This run uses the IHP SG13G2 PDK with a modified .lib file. The gates' delay, capacitance and power values were changed, so the results differ from those of the original IHP SG13G2. The other PDK files (.lef, .gds, wire RC) are unchanged.

===== config.mk =====
export PLATFORM = ihp-sg13g2
export DESIGN_NAME = axi_rd_data_rx
export DESIGN_NICKNAME = d
export VERILOG_FILES = /design/src/rtl/axi_rd_data_rx.sv
export SDC_FILE = /design/constraint.sdc
export NUM_CORES = 1
export LEC_CHECK = 0
export BUFFER_PORTS_ARGS = -buffer_cell sg13g2_buf_2
export CORE_UTILIZATION = 34
export DETAILED_ROUTE_END_ITERATION = 6
export LIB_FILES = /design/modified/sg13g2_stdcell_typ_1p20V_25C.lib
export PLACE_DENSITY = 0.63
export SYNTH_ARGS = -nofsm -noshare
export SYNTH_HDL_FRONTEND = slang
export SYNTH_SLANG_ARGS = --single-unit

===== constraint.sdc =====
create_clock -name M_AXI_ACLK -period 1.82 [get_ports M_AXI_ACLK]
set_clock_uncertainty 0.05 [all_clocks]
set_input_delay 0.091 -clock M_AXI_ACLK [delete_from_list [all_inputs] [get_ports M_AXI_ACLK]]
set_output_delay 0.091 -clock M_AXI_ACLK [all_outputs]
set_load 0.02 [all_outputs]

===== src/rtl/axi_rd_data_rx.sv =====
// rtl/axi_rd_data_rx.sv - AXI4 R-channel receiver with beat buffer, burst framing and sticky error flags
// Optional statistics counters are enabled with `define AXI_RD_STATS_EN.
module axi_rd_data_rx #(
    parameter int DATA_WIDTH = 64,
    parameter int DEPTH      = 4,
    parameter int BURST_LEN  = 16,
    parameter int LVL_W      = $clog2(DEPTH + 1)
) (
    input  logic                  M_AXI_ACLK,
    input  logic                  M_AXI_ARESETN,
    input  logic [DATA_WIDTH-1:0] M_AXI_RDATA,
    input  logic [1:0]            M_AXI_RRESP,
    input  logic                  M_AXI_RVALID,
    input  logic                  M_AXI_RLAST,
    output logic                  M_AXI_RREADY,
    output logic [DATA_WIDTH-1:0] out_data,
    output logic                  out_last,
    output logic                  out_valid,
    input  logic                  out_ready,
    output logic                  burst_done,
    input  logic                  err_clear,
    output logic                  err_early_last,
    output logic                  err_missing_last,
    output logic                  err_resp,
    output logic [LVL_W-1:0]      fifo_level
`ifdef AXI_RD_STATS_EN
    ,
    output logic [31:0]           stat_beats,
    output logic [31:0]           stat_stall
`endif
);

    localparam int PTR_W = $clog2(DEPTH);

    typedef enum logic {IDLE, BURST} state_t;

    state_t                state, state_nxt;
    logic [7:0]            beat_cnt, beat_cnt_nxt;
    logic [DATA_WIDTH-1:0] mem_data [DEPTH];
    logic                  mem_last [DEPTH];
    logic [PTR_W-1:0]      wr_ptr, rd_ptr;
    logic [LVL_W-1:0]      count;
    logic                  push, pop, final_beat, close_burst;

    // Ready depends only on the occupancy register, never on RVALID.
    assign M_AXI_RREADY = (count != LVL_W'(DEPTH));
    assign out_valid    = (count != '0);
    assign push         = M_AXI_RVALID && M_AXI_RREADY;
    assign pop          = out_valid && out_ready;
    assign out_data     = mem_data[rd_ptr];
    assign out_last     = mem_last[rd_ptr];
    assign fifo_level   = count;

    // Counter is 0 in IDLE, so BURST_LEN==1 makes the first beat final.
    assign final_beat   = (beat_cnt == 8'(BURST_LEN - 1));
    assign close_burst  = final_beat || M_AXI_RLAST;

    always_comb begin
        state_nxt    = state;
        beat_cnt_nxt = beat_cnt;
        if (push) begin
            if (close_burst) begin
                state_nxt    = IDLE;
                beat_cnt_nxt = '0;
            end else begin
                state_nxt    = BURST;
                beat_cnt_nxt = beat_cnt + 8'd1;
            end
        end
    end

    always_ff @(posedge M_AXI_ACLK or negedge M_AXI_ARESETN) begin
        if (!M_AXI_ARESETN) begin
            state    <= IDLE;
            beat_cnt <= '0;
        end else begin
            state    <= state_nxt;
            beat_cnt <= beat_cnt_nxt;
        end
    end

    always_ff @(posedge M_AXI_ACLK) begin
        if (push) begin
            mem_data[wr_ptr] <= M_AXI_RDATA;
            mem_last[wr_ptr] <= close_burst;
        end
    end

    always_ff @(posedge M_AXI_ACLK or negedge M_AXI_ARESETN) begin
        if (!M_AXI_ARESETN) begin
            wr_ptr <= '0;
            rd_ptr <= '0;
            count  <= '0;
        end else begin
            if (push) wr_ptr <= wr_ptr + PTR_W'(1);
            if (pop)  rd_ptr <= rd_ptr + PTR_W'(1);
            case ({push, pop})
                2'b10:   count <= count + LVL_W'(1);
                2'b01:   count <= count - LVL_W'(1);
                default: count <= count;
            endcase
        end
    end

    // Sticky flags: a set event in the same cycle as err_clear wins.
    always_ff @(posedge M_AXI_ACLK or negedge M_AXI_ARESETN) begin
        if (!M_AXI_ARESETN) begin
            burst_done       <= 1'b0;
            err_early_last   <= 1'b0;
            err_missing_last <= 1'b0;
            err_resp         <= 1'b0;
        end else begin
            burst_done <= push && close_burst;
            if (push && M_AXI_RLAST && !final_beat) err_early_last <= 1'b1;
            else if (err_clear)                     err_early_last <= 1'b0;
            if (push && final_beat && !M_AXI_RLAST) err_missing_last <= 1'b1;
            else if (err_clear)                     err_missing_last <= 1'b0;
            if (push && (M_AXI_RRESP != 2'b00))     err_resp <= 1'b1;
            else if (err_clear)                     err_resp <= 1'b0;
        end
    end

`ifdef AXI_RD_STATS_EN
    always_ff @(posedge M_AXI_ACLK or negedge M_AXI_ARESETN) begin
        if (!M_AXI_ARESETN) begin
            stat_beats <= '0;
            stat_stall <= '0;
        end else if (err_clear) begin
            stat_beats <= '0;
            stat_stall <= '0;
        end else begin
            if (push && (stat_beats != 32'hFFFF_FFFF))
                stat_beats <= stat_beats + 32'd1;
            if (M_AXI_RVALID && !M_AXI_RREADY && (stat_stall != 32'hFFFF_FFFF))
                stat_stall <= stat_stall + 32'd1;
        end
    end
`endif

endmodule


===== ihp-sg13g2_excerpts/config.mk =====
# Excerpt of ihp-sg13g2/config.mk
# The design's config.mk overrides what is set with ?=.
export DONT_USE_CELLS += \
sg13g2_lgcp_1 \
sg13g2_sighold \
sg13g2_slgcp_1 \
sg13g2_dfrbp_2
export IO_PLACER_V ?= Metal2
export IO_PLACER_H ?= Metal3
export MIN_ROUTING_LAYER    ?= Metal2
export MAX_ROUTING_LAYER    ?= Metal5

===== ihp-sg13g2_excerpts/tech.lef =====
# Excerpt of ihp-sg13g2/lef/sg13g2_tech.lef
LAYER Metal1
  TYPE ROUTING ;
  DIRECTION HORIZONTAL ;
  PITCH 0.42 ;
  WIDTH 0.16 ;
END Metal1
LAYER Metal2
  TYPE ROUTING ;
  DIRECTION VERTICAL ;
  PITCH 0.48 ;
  WIDTH 0.20 ;
END Metal2
LAYER Metal3
  TYPE ROUTING ;
  DIRECTION HORIZONTAL ;
  PITCH 0.42 ;
  WIDTH 0.20 ;
END Metal3
LAYER Metal4
  TYPE ROUTING ;
  DIRECTION VERTICAL ;
  PITCH 0.48 ;
  WIDTH 0.20 ;
END Metal4
LAYER Metal5
  TYPE ROUTING ;
  DIRECTION HORIZONTAL ;
  PITCH 0.42 ;
  WIDTH 0.20 ;
END Metal5
# Excerpt of ihp-sg13g2/lef/sg13g2_stdcell.lef
SITE CoreSite
  CLASS CORE ;
  SIZE 0.48 BY 3.78 ;
END CoreSite

===== ihp-sg13g2_excerpts/setRC.tcl =====
# Excerpt of ihp-sg13g2/setRC.tcl
# Resistance in kohm and capacitance in pF, per um of wire. Final timing uses extracted values instead.
set_layer_rc -layer Metal2 -resistance 2.53519E-03 -capacitance 1.69121E-04
set_layer_rc -layer Metal3 -resistance 1.54329E-03 -capacitance 1.82832E-04
set_layer_rc -layer Metal4 -resistance 6.31424E-04 -capacitance 1.66454E-04
set_layer_rc -layer Metal5 -resistance 6.84051E-04 -capacitance 8.57431E-05
set_wire_rc -signal -resistance 2.07259E-03 -capacitance 1.73072E-04
set_wire_rc -clock -resistance 2.48603E-03 -capacitance 1.44812E-04

===== ihp-sg13g2_excerpts/modified/cells.lib =====
/* modified .lib (not the original values) */
/* Excerpt of the modified library that the flow read. Cells: for some kinds of gate, the type with
   the most instances after synthesis of the first run. Some cells of the worst setup path after
   synthesis of the first run are included. Delay tables are given for some arcs of that path, cut
   to the rows and columns near its slews and loads. Of an arc's conditions, only those that set its
   delay on the path are kept. The other tables are samples, cut to their first index points. Other
   cells, attributes and tables are omitted. */
/* /design/modified/sg13g2_stdcell_typ_1p20V_25C.lib (modified) */
library (sg13g2_stdcell_typ_1p20V_25C) {
  delay_model : table_lookup;
  capacitive_load_unit (1,pf);
  leakage_power_unit : "1pW";
  time_unit : "1ns";
  voltage_unit : "1V";
  nom_voltage : 1.2;
  power_lut_template (POWER_7x7ds1) {
    variable_1 : input_transition_time;
    variable_2 : total_output_net_capacitance;
  }
  lu_table_template (TIMING_DELAY_7x7ds1) {
    variable_1 : input_net_transition;
    variable_2 : total_output_net_capacitance;
  }
  power_lut_template (passive_POWER_7x1ds1) {
    variable_1 : input_transition_time;
  }
  cell (sg13g2_a21o_1) {
    area : 12.7008;
    pin (X) {
      direction : "output";
      function : "((A1*A2)+B1)";
      timing () {
        related_pin : "A2";
        timing_sense : positive_unate;
        timing_type : combinational;
        when : "!B1";
        cell_fall (TIMING_DELAY_7x7ds1) {
          index_1 ("0.0186, 0.0966");
          index_2 ("0.001, 0.0234, 0.039");
          values ( \
            "0.183006, 0.30036, 0.366208", \
            "0.239883, 0.358434, 0.424169" \
          );
        }
      }
    }
    pin (A1) {
      direction : "input";
      capacitance : 0.00203818;
      rise_capacitance : 0.00203248;
      fall_capacitance : 0.00204389;
    }
    pin (A2) {
      direction : "input";
      capacitance : 0.00210551;
      rise_capacitance : 0.00213854;
      fall_capacitance : 0.00207246;
    }
    pin (B1) {
      direction : "input";
      capacitance : 0.00197372;
      rise_capacitance : 0.00202197;
      fall_capacitance : 0.00192548;
    }
  }
  cell (sg13g2_a21oi_1) {
    area : 9.072;
    cell_leakage_power : 73.2653;
    pin (Y) {
      direction : "output";
      function : "!((A1*A2)+B1)";
    }
    pin (A1) {
      direction : "input";
      capacitance : 0.00226044;
      rise_capacitance : 0.00223944;
      fall_capacitance : 0.00228144;
    }
    pin (A2) {
      direction : "input";
      capacitance : 0.00228712;
      rise_capacitance : 0.00232187;
      fall_capacitance : 0.00225237;
    }
    pin (B1) {
      direction : "input";
      capacitance : 0.00215872;
      rise_capacitance : 0.0022116;
      fall_capacitance : 0.00210584;
    }
  }
  cell (sg13g2_and4_1) {
    area : 14.5152;
    cell_leakage_power : 124.565;
    pin (X) {
      direction : "output";
      function : "(A*B*C*D)";
      timing () {
        related_pin : "A";
        timing_sense : positive_unate;
        timing_type : combinational;
        cell_rise (TIMING_DELAY_7x7ds1) {
          index_1 ("0.0186, 0.0966");
          index_2 ("0.001, 0.0234");
          values ( \
            "0.142229, 0.245812", \
            "0.179825, 0.284266" \
          );
        }
      }
    }
    pin (A) {
      direction : "input";
      capacitance : 0.0020143;
      rise_capacitance : 0.00200294;
      fall_capacitance : 0.00202567;
    }
    pin (B) {
      direction : "input";
      capacitance : 0.00212142;
      rise_capacitance : 0.00215072;
      fall_capacitance : 0.00209211;
    }
    pin (C) {
      direction : "input";
      capacitance : 0.00211751;
      rise_capacitance : 0.00215472;
      fall_capacitance : 0.0020803;
    }
    pin (D) {
      direction : "input";
      capacitance : 0.00212428;
      rise_capacitance : 0.00216951;
      fall_capacitance : 0.00207903;
    }
  }
  cell (sg13g2_buf_1) {
    area : 7.2576;
    cell_leakage_power : 71.7061;
    pin (X) {
      direction : "output";
      function : "A";
      internal_power () {
        related_pin : "A";
        rise_power (POWER_7x7ds1) {
          index_1 ("0.0186, 0.0966, 0.174");
          index_2 ("0.001, 0.0234, 0.039");
          values ( \
            "0.00502869, 0.00538949, 0.00538022", \
            "0.00478988, 0.00508562, 0.0051532", \
            "0.00482332, 0.00504026, 0.00504785" \
          );
        }
      }
    }
    pin (A) {
      direction : "input";
      capacitance : 0.00201442;
      rise_capacitance : 0.00204053;
      fall_capacitance : 0.0019883;
    }
  }
  cell (sg13g2_buf_4) {
    area : 14.5152;
    pin (X) {
      direction : "output";
      function : "A";
      timing () {
        related_pin : "A";
        timing_sense : positive_unate;
        timing_type : combinational;
        cell_rise (TIMING_DELAY_7x7ds1) {
          index_1 ("0.0186, 0.0966, 0.174");
          index_2 ("0.001, 0.0936");
          values ( \
            "0.0744058, 0.153796", \
            "0.11819, 0.198822", \
            "0.149172, 0.232401" \
          );
        }
        cell_fall (TIMING_DELAY_7x7ds1) {
          index_1 ("0.0186, 0.0966, 0.174");
          index_2 ("0.001, 0.0936");
          values ( \
            "0.0655668, 0.132978", \
            "0.104837, 0.173308", \
            "0.130751, 0.201412" \
          );
        }
      }
    }
    pin (A) {
      direction : "input";
      capacitance : 0.00329491;
      rise_capacitance : 0.00343469;
      fall_capacitance : 0.00315515;
    }
  }
  cell (sg13g2_dfrbpq_1) {
    area : 48.9888;
    cell_leakage_power : 239.943;
    pin (Q) {
      direction : "output";
      function : "IQ";
      timing () {
        related_pin : "CLK";
        timing_sense : non_unate;
        timing_type : rising_edge;
        cell_rise (TIMING_DELAY_7x7ds1) {
          index_1 ("0.0186, 0.0966, 0.174");
          index_2 ("0.0234, 0.039");
          values ( \
            "0.268083, 0.320495", \
            "0.314239, 0.366792", \
            "0.345152, 0.397692" \
          );
        }
      }
    }
    pin (CLK) {
      direction : "input";
      capacitance : 0.00254811;
      rise_capacitance : 0.0027318;
      fall_capacitance : 0.00233379;
      internal_power () {
        rise_power (passive_POWER_7x1ds1) {
          index_1 ("0.0186, 0.0966, 0.174");
          values ( \
            "0.00607574, 0.00586328, 0.00587779" \
          );
        }
      }
    }
    pin (D) {
      direction : "input";
      capacitance : 0.00130605;
      rise_capacitance : 0.00129677;
      fall_capacitance : 0.00131534;
    }
    pin (RESET_B) {
      direction : "input";
      capacitance : 0.00467973;
      rise_capacitance : 0.00468886;
      fall_capacitance : 0.00467211;
    }
    ff (IQ,IQN) {
      clear : "RESET_B'";
      clocked_on : "CLK";
      next_state : "D";
    }
  }
  cell (sg13g2_inv_1) {
    area : 5.4432;
    cell_leakage_power : 39.692;
    pin (Y) {
      direction : "output";
      function : "!(A)";
      timing () {
        related_pin : "A";
        timing_sense : negative_unate;
        timing_type : combinational;
        cell_rise (TIMING_DELAY_7x7ds1) {
          index_1 ("0.0186, 0.0966");
          index_2 ("0.001, 0.0234, 0.039");
          values ( \
            "0.0213873, 0.0882928, 0.133262", \
            "0.0414267, 0.132474, 0.179236" \
          );
        }
      }
    }
    pin (A) {
      direction : "input";
      capacitance : 0.00226529;
      rise_capacitance : 0.00230617;
      fall_capacitance : 0.00222441;
    }
  }
  cell (sg13g2_mux2_1) {
    area : 18.144;
    cell_leakage_power : 115.779;
    pin (X) {
      direction : "output";
      function : "(!S*A0)+(S*A1)";
      timing () {
        related_pin : "S";
        timing_sense : negative_unate;
        timing_type : combinational;
        when : "(A0 * !A1)";
        cell_fall (TIMING_DELAY_7x7ds1) {
          index_1 ("0.0186, 0.0966");
          index_2 ("0.001, 0.0234");
          values ( \
            "0.185733, 0.274277", \
            "0.230469, 0.318916" \
          );
        }
      }
      internal_power () {
        related_pin : "S";
        rise_power (POWER_7x7ds1) {
          index_1 ("0.0186, 0.0966, 0.174");
          index_2 ("0.001, 0.0234, 0.039");
          values ( \
            "0.00644451, 0.00671473, 0.00673426", \
            "0.00637966, 0.00663618, 0.00667764", \
            "0.0063575, 0.00656376, 0.00660749" \
          );
        }
      }
    }
    pin (A0) {
      direction : "input";
      capacitance : 0.00275274;
      rise_capacitance : 0.00279478;
      fall_capacitance : 0.0027107;
    }
    pin (A1) {
      direction : "input";
      capacitance : 0.00285576;
      rise_capacitance : 0.00289763;
      fall_capacitance : 0.0028139;
    }
    pin (S) {
      direction : "input";
      capacitance : 0.00499981;
      rise_capacitance : 0.00504562;
      fall_capacitance : 0.00495399;
    }
  }
  cell (sg13g2_nand3_1) {
    area : 9.072;
    cell_leakage_power : 55.7983;
    pin (Y) {
      direction : "output";
      function : "!(A*B*C)";
      timing () {
        related_pin : "A";
        timing_sense : negative_unate;
        timing_type : combinational;
        cell_rise (TIMING_DELAY_7x7ds1) {
          index_1 ("0.0186, 0.0966, 0.174");
          index_2 ("0.001, 0.0234, 0.039");
          values ( \
            "0.0335604, 0.117097, 0.17374", \
            "0.0645754, 0.173402, 0.231866", \
            "0.0799657, 0.218145, 0.283346" \
          );
        }
      }
    }
    pin (A) {
      direction : "input";
      capacitance : 0.0024766;
      rise_capacitance : 0.00250754;
      fall_capacitance : 0.00244567;
    }
    pin (B) {
      direction : "input";
      capacitance : 0.00258816;
      rise_capacitance : 0.00267882;
      fall_capacitance : 0.0024975;
    }
    pin (C) {
      direction : "input";
      capacitance : 0.00256209;
      rise_capacitance : 0.00266621;
      fall_capacitance : 0.00245796;
    }
  }
  cell (sg13g2_nor2_2) {
    area : 10.8864;
    pin (Y) {
      direction : "output";
      function : "!(A+B)";
      timing () {
        related_pin : "A";
        timing_sense : negative_unate;
        timing_type : combinational;
        cell_fall (TIMING_DELAY_7x7ds1) {
          index_1 ("0.0186, 0.0966");
          index_2 ("0.001, 0.0234");
          values ( \
            "0.0387775, 0.0833397", \
            "0.0801794, 0.150824" \
          );
        }
      }
    }
    pin (A) {
      direction : "input";
      capacitance : 0.00609349;
      rise_capacitance : 0.00604548;
      fall_capacitance : 0.00614149;
    }
    pin (B) {
      direction : "input";
      capacitance : 0.00588454;
      rise_capacitance : 0.00603868;
      fall_capacitance : 0.00573039;
    }
  }
  cell (sg13g2_nor2b_1) {
    area : 9.072;
    cell_leakage_power : 96.3909;
    pin (Y) {
      direction : "output";
      function : "!(A+!B_N)";
    }
    pin (A) {
      direction : "input";
      capacitance : 0.00306965;
      rise_capacitance : 0.00314725;
      fall_capacitance : 0.00299206;
    }
    pin (B_N) {
      direction : "input";
      capacitance : 0.00237923;
      rise_capacitance : 0.00241094;
      fall_capacitance : 0.00234753;
    }
  }
  cell (sg13g2_nor3_2) {
    area : 16.3296;
    pin (Y) {
      direction : "output";
      function : "!(A+B+C)";
      timing () {
        related_pin : "C";
        timing_sense : negative_unate;
        timing_type : combinational;
        cell_rise (TIMING_DELAY_7x7ds1) {
          index_1 ("0.0186, 0.0966, 0.174");
          index_2 ("0.001, 0.0468");
          values ( \
            "0.0759286, 0.415783", \
            "0.114025, 0.463856", \
            "0.137417, 0.514055" \
          );
        }
      }
    }
    pin (A) {
      direction : "input";
      capacitance : 0.00604767;
      rise_capacitance : 0.00597861;
      fall_capacitance : 0.00611674;
    }
    pin (B) {
      direction : "input";
      capacitance : 0.00603939;
      rise_capacitance : 0.00603766;
      fall_capacitance : 0.00604111;
    }
    pin (C) {
      direction : "input";
      capacitance : 0.00585044;
      rise_capacitance : 0.00603031;
      fall_capacitance : 0.00567057;
    }
  }
  cell (sg13g2_o21ai_1) {
    area : 9.072;
    cell_leakage_power : 98.7792;
    pin (Y) {
      direction : "output";
      function : "!((A1+A2)*B1)";
      timing () {
        related_pin : "A1";
        timing_sense : negative_unate;
        timing_type : combinational;
        cell_rise (TIMING_DELAY_7x7ds1) {
          index_1 ("0.0186, 0.0966");
          index_2 ("0.001, 0.0234, 0.039");
          values ( \
            "0.0775361, 0.259407, 0.383941", \
            "0.110604, 0.296997, 0.42186" \
          );
        }
      }
    }
    pin (A1) {
      direction : "input";
      capacitance : 0.00306811;
      rise_capacitance : 0.0031524;
      fall_capacitance : 0.00298382;
    }
    pin (A2) {
      direction : "input";
      capacitance : 0.00303995;
      rise_capacitance : 0.00321006;
      fall_capacitance : 0.00286983;
    }
    pin (B1) {
      direction : "input";
      capacitance : 0.00292076;
      rise_capacitance : 0.00300265;
      fall_capacitance : 0.00283887;
    }
  }
  cell (sg13g2_or4_1) {
    area : 14.5152;
    cell_leakage_power : 86.8763;
    pin (X) {
      direction : "output";
      function : "(A+B+C+D)";
      timing () {
        related_pin : "A";
        timing_sense : positive_unate;
        timing_type : combinational;
        cell_rise (TIMING_DELAY_7x7ds1) {
          index_1 ("0.0186, 0.0966");
          index_2 ("0.001, 0.0234, 0.039");
          values ( \
            "0.112808, 0.229109, 0.302898", \
            "0.184752, 0.300797, 0.374611" \
          );
        }
      }
    }
    pin (A) {
      direction : "input";
      capacitance : 0.0024067;
      rise_capacitance : 0.00241895;
      fall_capacitance : 0.00239445;
    }
    pin (B) {
      direction : "input";
      capacitance : 0.00232235;
      rise_capacitance : 0.00235499;
      fall_capacitance : 0.00228972;
    }
    pin (C) {
      direction : "input";
      capacitance : 0.00229188;
      rise_capacitance : 0.00233929;
      fall_capacitance : 0.00224448;
    }
    pin (D) {
      direction : "input";
      capacitance : 0.00221553;
      rise_capacitance : 0.00231251;
      fall_capacitance : 0.00211855;
    }
  }
  cell (sg13g2_tiehi) {
    area : 7.2576;
    cell_leakage_power : 34.8397;
    pin (L_HI) {
      direction : "output";
      function : "1";
    }
  }
  cell (sg13g2_xnor2_1) {
    area : 14.5152;
    cell_leakage_power : 83.7498;
    pin (Y) {
      direction : "output";
      function : "!(A^B)";
      timing () {
        related_pin : "A";
        timing_sense : non_unate;
        timing_type : combinational;
        cell_rise (TIMING_DELAY_7x7ds1) {
          index_1 ("0.0186, 0.0966, 0.174");
          index_2 ("0.001, 0.0234");
          values ( \
            "0.0582038, 0.199464", \
            "0.0876734, 0.233884", \
            "0.105981, 0.263613" \
          );
        }
      }
    }
    pin (A) {
      direction : "input";
      capacitance : 0.00416012;
      rise_capacitance : 0.00418469;
      fall_capacitance : 0.00413556;
    }
    pin (B) {
      direction : "input";
      capacitance : 0.00376535;
      rise_capacitance : 0.00378111;
      fall_capacitance : 0.00374959;
    }
  }
}

The following results are with the modified .lib, not the original.
# Use of the excerpt's cells after synthesis of the first run
[synth_cell_usage]
columns = ["cell", "count", "total_area_um2"]
rows = [
  ["dfrbpq_1", 279, 13667.9],
  ["mux2_1", 260, 4717.4],
  ["buf_1", 22, 159.7],
  ["o21ai_1", 16, 145.2],
  ["buf_4", 10, 145.2],
  ["nand3_1", 9, 81.6],
  ["a21oi_1", 7, 63.5],
  ["inv_1", 6, 32.7],
  ["xnor2_1", 4, 58.1],
  ["nor2b_1", 4, 36.3],
  ["nor3_2", 3, 49.0],
  ["and4_1", 2, 29.0],
  ["a21o_1", 2, 25.4],
  ["or4_1", 1, 14.5],
  ["nor2_2", 1, 10.9],
  ["tiehi", 1, 7.3],
  ["other types (12)", 116, 3178.7],
  ["all cells", 743, 22422.2],
]

# Worst setup path after synthesis of the first run, arc by arc
# Ideal clock, no wire load.
[synth_path_start]
path_type = "register -> register"
launch_clk_at_ns = 0.0000
[synth_path_arcs]
columns = ["cell", "pins", "edge_in_out", "in_slew_ns", "load_pF", "arc_delay_ns", "t_out_ns"]
rows = [
  ["dfrbpq_1", "CLK to Q", "rise to rise", 0.0000, 0.0234, 0.2572, 0.2572],
  ["buf_4", "A to X", "rise to rise", 0.1250, 0.0206, 0.1468, 0.4040],
  ["nor2_2", "A to Y", "rise to fall", 0.0442, 0.0138, 0.0826, 0.4866],
  ["a21o_1", "A2 to X", "fall to fall", 0.0605, 0.0032, 0.2249, 0.7115],
  ["buf_4", "A to X", "fall to fall", 0.0516, 0.0242, 0.0992, 0.8107],
  ["nor3_2", "C to Y", "fall to rise", 0.0360, 0.0058, 0.1203, 0.9310],
  ["buf_4", "A to X", "rise to rise", 0.1256, 0.0554, 0.1777, 1.1087],
  ["buf_4", "A to X", "rise to rise", 0.0772, 0.0505, 0.1502, 1.2589],
  ["mux2_1", "S to X", "rise to fall", 0.0708, 0.0013, 0.2170, 1.4758],
]
[synth_path_end]
t_arrival_ns = 1.4758
t_required_ns = 1.6184
path_slack_ns = 0.1426

The following results are with the modified .lib, not the original.
==> results of run 1 <==
[flip-flops by register name, indices dropped and copies added (netlist names)]
| register | flops |
|---|---|
| beat_cnt | 8 |
| wr_ptr | 2 |
| rd_ptr | 2 |
| burst_done | 1 |
| mem_data | 256 |
| mem_last | 4 |
| fifo_level | 3 |
| err_early_last | 1 |
| err_missing_last | 1 |
| err_resp | 1 |
[area by class of cell]
cell class	count	area (um^2)
Tie cell	260	1890
Clock buffer	50	2040
Fill cell	3624	36100
Timing Repair Buffer	300	3270
Inverter	6	32.7
Sequential cell	279	13700
Multi-Input combinational cell	401	7960
[per-stage QoR]
stage,cells,cell area [um^2]
after floorplan,1002,24300
after global placement,1176,25700
after detailed placement,1176,25700
after CTS,1295,28800
after global routing,1296,28900
final,1296,28900
[kinds of logic (layout without fill, tap and decap cells)]
kind of cell,count (synthesis),count (layout),synth area share [%]
xor gates and xnor gates,4,4,0.259
muxes,325,325,32.1
other,1,260,0.0324
DFF,279,279,61.0
AOI/OAI and AO/OA,29,29,1.25
and+or+nand+nor,43,43,1.90
buffers and inverters,62,356,3.51
[cells in the mapped netlist (3+ instances only)]
cell type	instances	area, um^2
a21oi_1	7	63.5
buf_1	22	160
a22oi_1	3	32.5
buf_8	16	377
xnor2_1	4	58.1
mux4_1	65	2480
inv_1	6	32.7
buf_4	10	145
o21ai_1	16	145
buf_2	8	72.6
dfrbpq_1	279	13700
mux2_1	260	4720
nand2b_1	7	63.5
nand2_1	6	43.5
nand3_1	9	81.6
nor2b_1	4	36.3
nor3_2	3	49.0
[power breakdown]
group          internal [mW]  switching [mW]  total (mW)
Sequential              6.83           0.977        7.81
Clock                   3.12            1.72        4.85
Combinational           3.59            3.33        6.93
[routing by layer]
metal,up-vias,global-route usage [%]
Metal5,-,0
Metal4,0,0
Metal3,37,10.3
Metal2,3209,14.2
Metal1,3898,-
[path summary, 6_finish.rpt]
| kind | endpoint | startpoint | slack, ns |
|---|---|---|---|
| setup / recovery | mem_data[2][44] | fifo_level[0] | 0.11 |
| hold / removal | mem_data[0][51] | M_AXI_RDATA[51] | 0.06 |
| setup reg to reg | mem_data[2][44] | fifo_level[0] | 0.11 |
| hold reg to reg | err_early_last | err_early_last | 0.30 |
| max in group asynchronous | beat_cnt[7] | M_AXI_ARESETN | 1.03 |
| min in group asynchronous | beat_cnt[4] | M_AXI_ARESETN | 0.36 |
[cell usage in the layout, fill, tap and decap left out, types with 6 or more instances in the layout]
master	Yosys	final
dfrbpq_1	279	279
mux2_1	260	260
tiehi	1	260
buf_2	8	180
dlygate4sd3_1	0	67
mux4_1	65	65
buf_16	0	40
buf_1	22	36
o21ai_1	16	16
buf_4	10	15
buf_8	16	12
nand3_1	9	9
nand2b_1	7	7
a21oi_1	7	7
nand2_1	6	6
inv_1	6	6
[worst max-delay path, delay by kind of cell, from the launching register on]
| kind | cells | cell delay (ns) |
|---|---|---|
| AOI/OAI and AO/OA | 1 | 0.33 |
| buffers and inverters | 3 | 0.41 |
| DFF | 1 | 0.22 |
| muxes | 1 | 0.27 |
| and+or+nand+nor | 2 | 0.25 |
[timing repair]
item | CTS | global route
gates resized for setup | 0 | 11
setup buffers | 2 | 1
hold buffers | 67 | 0
cloned | 0 | 0
pin swaps | 1 | 1
hold endpoints to repair | 254 | 0
setup endpoints to repair | 48 | 140
==> flow_summary.json, run 1 <==
{
  "wl_um": 39200,
  "grt_pass1_vias": 8119,
  "highest_layer": "Metal4",
  "grt_pass1_wl_um": 59900,
  "powerDensity_nw_per_um2": 679,
  "yosys_warnings": 1,
  "grt_use_total_pct": 6.06,
  "globalplace.congestion": 0.501,
  "dp_slack_ns": -0.0942,
  "first_pass_iters": 4,
  "synthFlopType": "dfrbpq_1",
  "routed-wl-metal3_um": 18300,
  "grt_max_degree": 9,
  "ant_nets": 0,
  "clk_pin_slew_ns": 0.03,
  "metal4WireLength_um": 149,
  "max_stage_delay_ns": 0.33,
  "area_delta_synth_final_pct": 28.7,
  "holdPathStages": 2,
  "clock_latency_ns": 0.31,
  "status": "finished clean",
  "slew_viol_final": 0,
  "wl_metal2_um": 20800,
  "tap_cells": 0,
  "rsz0062_at_grt": "false",
  "die_area_um2": 85200,
  "synth_seq_area_share_pct": 61.0,
  "fin_crit_sh_pct": 93.7,
  "period_needed_ns": 1.71,
  "fmax_ghz": 0.586,
  "fin_setup_tns_ns": 0,
  "cp-end-kind": "flop",
  "grt.overflow.total": 0,
  "arrival_ns": 1.82,
  "num_antenna_cells": 0,
  "setup-violations-final": 0,
  "syn_avg_cell_area_um2": 30.2,
  "cts_tree": "built",
  "tightest_slew_ns": 0.503,
  "p_total_mw": 19.6,
  "viasPerCell": 5.51,
  "via_count": 7144,
  "num_rows": 67,
  "post-route-util_pct": 44.4,
  "slew_headroom_pct": 79.9,
  "worstSetupStartpointType": "flop",
  "htree_levels": 3,
  "antenna_found_initial": 0,
  "worstSetupPathType": "reg -> reg",
  "worst-path-max-fanout": 8,
  "required_ns": 1.93,
  "hold_path.class": "in -> reg",
  "core_um2": 64900,
  "hold_violations": 0,
  "synthDistinctLibCells": 28,
  "nets": 1364,
  "drive_gt1_share_pct": 19.5,
  "start_util_pct": 34.5,
  "fin_ws_ns": 0.115,
  "dp_hpwl_um": 28900,
  "p_leak_nw": 1470,
  "hold_slack_ns": 0.0563,
  "drv_fanout": 0,
  "ios": 146,
  "worstRegToRegCells": 7,
  "syn_area_um2": 22400,
  "ir_drop_mv": 9.12,
  "path_cells": "nor2_2 -> a21o_2 -> nor3_2 -> buf_2 -> buf_8 -> buf_1 -> mux2_1",
  "die_x_um": 292,
  "netlist_instances": 743,
  "port_buffers": 145,
  "drt_iter0_drc": 235,
  "wire_per_inst_um": 30.2,
  "numCtsBuffers": 44,
  "ys_ff_latch": 279,
  "drcViolationCount": 0,
  "cap_violations": 0,
  "cts_num_sinks": 279,
  "clock-root-buffer": "buf_8",
  "dieHeight_um": 292,
  "cts_buffer_depth": 3,
  "slowest_stage": "a21o_2"
}
No activity file was read; power rests on OpenSTA's default activity.
==> inputs of run 2 (changes only) <==
--- a/config.mk
+++ b/config.mk
@@ -6,6 +6,7 @@
 export NUM_CORES = 1
 export LEC_CHECK = 0
 export BUFFER_PORTS_ARGS = -buffer_cell sg13g2_buf_2
+export CORE_ASPECT_RATIO = 0.6
 export CORE_UTILIZATION = 34
 export DETAILED_ROUTE_END_ITERATION = 6
 export LIB_FILES = /design/modified/sg13g2_stdcell_typ_1p20V_25C.lib
The following results are with the modified .lib, not the original.
==> run 2 against run 1 <==
Compared with the run above:
- hold slack worse by 0.025 ns
- sequential power about the same
- final area down 1.3%
- combinational power about the same
- via count down 1.8%
- critical path depth unchanged
- flip-flop and latch count unchanged
- die area up 0.69%
- count of clock-buffer cells in the layout unchanged
- non-clock buffer count down 32
- fmax up 0.82%
==> flow_summary.json, run 2 (synthesized netlist as in run 1, its figures left out) <==
{
  "hold_slack_ns": 0.0309,
  "num_antenna_cells": 0,
  "start_util_pct": 34.4,
  "dp.cells": 1181,
  "metal4WireLength_um": 117,
  "worst-path-max-fanout": 8,
  "slowest_stage": "a21o_2",
  "reg.largest.list": "mem_data x256, beat_cnt x8, mem_last x4",
  "die_x_um": 367,
  "setup-violations-final": 0,
  "dp_hpwl_um": 29300,
  "cts_buffer_depth": 3,
  "path_common_cell": "buf_2",
  "cp.buffers_inverters": 3,
  "core_um2": 65100,
  "arrival_ns": 1.76,
  "htree_levels": 3,
  "drive_gt1_share_pct": 19.4,
  "port_buffers": 145,
  "cts_tree": "built",
  "clock-root-buffer": "buf_16",
  "required_ns": 1.89,
  "worstSetupStartpoint": "fifo_level[0]",
  "ant_nets": 0,
  "wl_um": 39400,
  "grt_pass1_wl_um": 60500,
  "period_needed_ns": 1.69,
  "clock_latency_ns": 0.27,
  "grt.overflow.total": 0,
  "n_fill_cell": 3700,
  "fmax_ghz": 0.591,
  "clk_pin_slew_ns": 0.03,
  "globalplace.congestion": 0.475,
  "worstSetupPathType": "reg -> reg",
  "p_leak_nw": 1480,
  "worstRegToRegCells": 7,
  "hold_path.class": "in -> async",
  "tap_cells": 0,
  "dieHeight_um": 234,
  "largest_reg_flops": 256,
  "tightest_slew_ns": 0.442,
  "cts_num_sinks": 279,
  "final_cell_mix": "dfrbpq_1 (279), mux2_1 (260), tiehi (260)",
  "hold_violations": 0,
  "drv_fanout": 0,
  "slew_viol_final": 0,
  "ios": 146,
  "cp-end-kind": "flop",
  "routed-wl-metal3_um": 18800,
  "drt_iter0_drc": 275,
  "r2r-start": "fifo_level[0]",
  "slew_headroom_pct": 82.4,
  "final_common_cell": "dfrbpq_1",
  "grt_use_total_pct": 6.08,
  "first_pass_iters": 4,
  "drcViolationCount": 0,
  "wire_per_inst_um": 31.2,
  "area_delta_synth_final_pct": 27.0,
  "worstSetupStartpointType": "flop",
  "fin_crit_sh_pct": 92.9,
  "crit_end": "mem_data[1][17]",
  "wl_metal2_um": 20500,
  "num_rows": 52,
  "status": "finished clean",
  "cp_top_family": "buffers and inverters",
  "die_area_um2": 85700,
  "viasPerCell": 5.55,
  "ir_drop_mv": 6.50,
  "top_register": "mem_data",
  "r2r_slack_ns": 0.13,
  "powerDensity_nw_per_um2": 701,
  "via_count": 7018,
  "grt_max_degree": 9,
  "antenna_found_initial": 0,
  "nets": 1332,
  "path_depth": 7,
  "cap_violations": 0,
  "path_cells": "nor2_2 -> a21o_2 -> nor3_2 -> buf_2 -> buf_8 -> buf_2 -> mux2_1",
  "grt_pass1_vias": 8163,
  "fin_cells": 1264,
  "numCtsBuffers": 44,
  "r2r-end": "mem_data[1][17]",
  "max_stage_delay_ns": 0.32
}
-- run 2: cell count changes in the layout (fill, tap and decap cells not counted) --
cell | before | now
buf_16 | 40 | 49
dlygate4sd3_1 | 67 | 27
buf_1 | 36 | 52
buf_8 | 12 | 8
buf_4 | 15 | 10
buf_2 | 180 | 172
-- run 2: worst register-to-register path, stage by stage (launching register included) --
cell	delay (ns)
dfrbpq_1	0.23
nor2_2	0.08
a21o_2	0.32
nor3_2	0.18
buf_2	0.13
buf_8	0.10
buf_2	0.18
mux2_1	0.26
-- run 2: cell type report --
cell class / count / area, um^2 / share of cell area [%]
Sequential cell: 279 / 13700 / 48.0
Multi-Input combinational cell: 401 / 7960 / 28.0
Timing Repair Buffer: 268 / 2700 / 9.49
Clock buffer: 50 / 2230 / 7.83
Tie cell: 260 / 1890 / 6.62
Inverter: 6 / 32.7 / 0.115
-- run 2: worst min-delay path by stage --
stage	start	end	slack [ns]	depth (start not counted)
2_1_floorplan	err_clear	err_early_last	0.14	1
3_3_place_gp	err_clear	err_resp	0.23	2
3_5_place_dp	err_clear	err_missing_last	0.23	2
4_1_cts	M_AXI_ARESETN	fifo_level[2]	0.0003	1
5_1_grt	M_AXI_RDATA[53]	mem_data[1][53]	0.005	2
6_report	M_AXI_ARESETN	fifo_level[2]	0.03	1
-- run 2: where the power goes --
group	switching, mW	total (mW)	internal, mW
registers	1.01	7.84	6.83
clock network	1.78	5.23	3.45
logic	3.32	6.90	3.58
total	6.10	20.0	13.9
-- run 2: through the flow --
| stage | total power [mW] | util, % | setup slack (ns) | TNS [ns] | area (um^2) |
|---|---|---|---|---|---|
| after global placement | 14.8 | 39.5 | 0.0579 | 0 | 25700 |
| after global routing | 21.2 | 43.8 | -0.0201 | -0.127 | 28500 |
| after floorplan | 12.4 | - | 0.143 | 0 | 24300 |
| after detailed placement | 14.9 | 39.5 | -0.0248 | -0.121 | 25700 |
| final | 20.0 | 43.8 | 0.129 | 0 | 28500 |
| after CTS | 20.2 | 43.5 | 0.00367 | 0 | 28300 |
-- run 2: repair_timing --
item / CTS / global route
setup endpoints to repair: 17 / 111
hold endpoints to repair: 52 / 1
setup buffers: 0 / 6
pin swaps: 0 / 4
resized for setup: 1 / 15
hold buffers: 26 / 1
-- run 2: per-layer routing --
metal | track usage [%] | part of all wire [%] | vias to the layer above
Metal5 | 0 | 0 | -
Metal4 | 0 | 0.30 | 0
Metal3 | 10.8 | 48 | 20
Metal2 | 13.7 | 52 | 3168
Metal1 | - | - | 3830
==> inputs of run 3 (changes only) <==
--- a/config.mk
+++ b/config.mk
@@ -9,8 +9,10 @@
 export CORE_ASPECT_RATIO = 0.6
 export CORE_UTILIZATION = 34
 export DETAILED_ROUTE_END_ITERATION = 6
+export GPL_TIMING_DRIVEN = 0
 export LIB_FILES = /design/modified/sg13g2_stdcell_typ_1p20V_25C.lib
 export PLACE_DENSITY = 0.63
+export SLEW_MARGIN = 0
 export SYNTH_ARGS = -nofsm -noshare
 export SYNTH_HDL_FRONTEND = slang
 export SYNTH_SLANG_ARGS = --single-unit
The following results are with the modified .lib, not the original.
==> run 3 against run 2 <==
Compared with the run above:
- routed wire length up 7.6%
- sequential share of layout area shrank 2.7 points
- critical endpoint is now mem_data[3][29]
- die area did not move
- hold slack better by 0.0059 ns
- critical path depth increased by 3
- total power rose by 4.3%
- utilization grew 2.6 points
==> flow_summary.json, run 3 (synthesized netlist as in run 1, its figures left out) <==
{
  "status": "finished clean",
  "highest_layer": "Metal4",
  "final_cell_mix": "dfrbpq_1 (275), mux2_1 (260), tiehi (260)",
  "via_count": 7172,
  "r2r-start": "fifo_level[1]",
  "drive_gt1_share_pct": 22.0,
  "start_util_pct": 34.4,
  "holdPathStages": 2,
  "num_rows": 52,
  "dp_hpwl_um": 31600,
  "drt_iter0_drc": 246,
  "tap_cells": 0,
  "slew_viol_final": 0,
  "cp.buffers_inverters": 6,
  "antenna_found_initial": 0,
  "p_int_mw": 14.5,
  "fin_ws_ns": 0.0220,
  "wl_um": 42400,
  "grt_max_degree": 9,
  "largest_reg_flops": 256,
  "ir_drop_mv": 7.16,
  "slowest_stage": "a21o_1",
  "worstSetupStartpointType": "flop",
  "worstSetupPathType": "reg -> reg",
  "core_um2": 65100,
  "pwr-share-comb_pct": 37.3,
  "cp_top_family": "buffers and inverters",
  "port_buffers": 144,
  "hp-start": "M_AXI_RDATA[59]",
  "required_ns": 1.89,
  "hold_path.class": "in -> reg",
  "num_antenna_cells": 0,
  "rsz0062_at_grt": "true",
  "r2r_slack_ns": 0.02,
  "wire_per_inst_um": 32.5,
  "clock-root-buffer": "buf_16",
  "numCtsBuffers": 44,
  "ios": 146,
  "p_leak_nw": 1450,
  "grt.overflow.total": 0,
  "max_stage_delay_ns": 0.27,
  "area_delta_synth_final_pct": 34.5,
  "metal4WireLength_um": 138,
  "clk_pin_slew_ns": 0.03,
  "routed-wl-metal3_um": 19900,
  "cts_buffer_depth": 3,
  "setup-violations-final": 0,
  "drv_fanout": 0,
  "r2r-end": "mem_data[3][29]",
  "placed_cell_area_um2": 26000,
  "switching_power_mw": 6.29,
  "dp.cells": 1194,
  "cts_num_sinks": 279,
  "ant_nets": 0,
  "drcViolationCount": 0,
  "dp_slack_ns": -0.981,
  "grt_pass1_vias": 8168,
  "path_cells": "buf_8 -> nor2_2 -> a21o_1 -> buf_8 -> nor3_2 -> buf_4 -> buf_16 -> buf_8 -> buf_16 -> mux2_1",
  "final_area_um2": 30200,
  "nets": 1375,
  "clock_latency_ns": 0.27,
  "first_pass_iters": 4,
  "powerDensity_nw_per_um2": 690,
  "tightest_slew_ns": 0.390,
  "seqPwrFrac_pct": 37.5,
  "min_to": "mem_data[2][59]",
  "path_common_cell": "buf_8",
  "globalplace.congestion": 0.472,
  "arrival_ns": 1.87,
  "wl_metal2_um": 22300,
  "slew_headroom_pct": 84.5,
  "dieHeight_um": 234,
  "final_common_cell": "dfrbpq_1",
  "fmax_ghz": 0.556,
  "cp-end-kind": "flop",
  "cts_tree": "built",
  "viasPerCell": 5.49,
  "pwr-share-clk_pct": 25.1,
  "fin_crit_sh_pct": 98.8,
  "grt_pass1_wl_um": 63600,
  "worstRegToRegCells": 10,
  "fin_cells": 1307,
  "hold_violations": 0,
  "reg.largest.list": "mem_data x256, beat_cnt x8, mem_last x4",
  "htree_levels": 3,
  "period_needed_ns": 1.80,
  "worst-path-max-fanout": 8,
  "switching_share_pct": 30.2,
  "die_x_um": 367,
  "grt_use_total_pct": 6.51,
  "die_area_um2": 85700,
  "cap_violations": 0,
  "top_register": "mem_data"
}
[run 3: layout make-up]
class,count,area [um^2]
fillers,3560,34900
flip-flops and latches,279,13700
multi-input cells,401,7960
repair buffers,258,3460
clock buffers,50,2230
tie cells,260,1890
plain buffers,53,916
inverters,6,32.7
[run 3: worst max path at each step]
stage / from / endpoint / slack, ns / cells after the start
after floorplan: fifo_level[0] / mem_data[3][23] / 0.14 / 8
after global placement: fifo_level[0] / mem_data[1][24] / -0.14 / 8
after detailed placement: fifo_level[0] / mem_data[0][57] / -0.98 / 10
after CTS: fifo_level[1] / mem_data[2][45] / 0.002 / 10
after global routing: fifo_level[1] / mem_data[1][42] / -0.09 / 10
final: fifo_level[1] / mem_data[3][29] / 0.02 / 10
[run 3: per-stage QoR]
step / util [%] / setup TNS, ns / hold WS (ns) / power (mW)
floorplan: - / 0 / 0.138 / 12.4
global placement: 39.3 / -6.75 / 0.224 / 14.7
detailed placement: 39.9 / -158.59 / 0.226 / 15.1
CTS: 45.4 / 0 / 0.0000322 / 20.9
global route: 46.3 / -6.10 / 0.00163 / 22.1
finish: 46.3 / 0 / 0.0368 / 20.8
[run 3: worst reg2reg max path, stage by stage (launching register included)]
cell	delay, ns
dfrbpq_2	0.23
buf_8	0.08
nor2_2	0.06
a21o_1	0.27
buf_8	0.12
nor3_2	0.19
buf_4	0.18
buf_16	0.10
buf_8	0.09
buf_16	0.08
mux2_1	0.21
[run 3: layer usage]
layer	up-vias	track usage, %
Metal1	3929	-
Metal2	3216	14.6
Metal3	27	11.7
Metal4	0	0
Metal5	-	0
[run 3: power by group through the flow]
stage                     clock network, mW  registers (mW)  logic [mW]
final                                  5.23            7.82        7.77
after floorplan                           0            7.49        4.89
after detailed placement                  0            7.86        7.23
after global routing                   5.54            8.08        8.45
after CTS                              5.32            7.85        7.70
after global placement                    0            7.79        6.93
[run 3: timing repair]
action	in CTS	in global routing
setup buffers	9	12
setup endpoints to repair	303	244
gates resized for setup	120	34
pin swaps	6	6
hold buffers	44	1
endpoints found under the hold margin	82	1
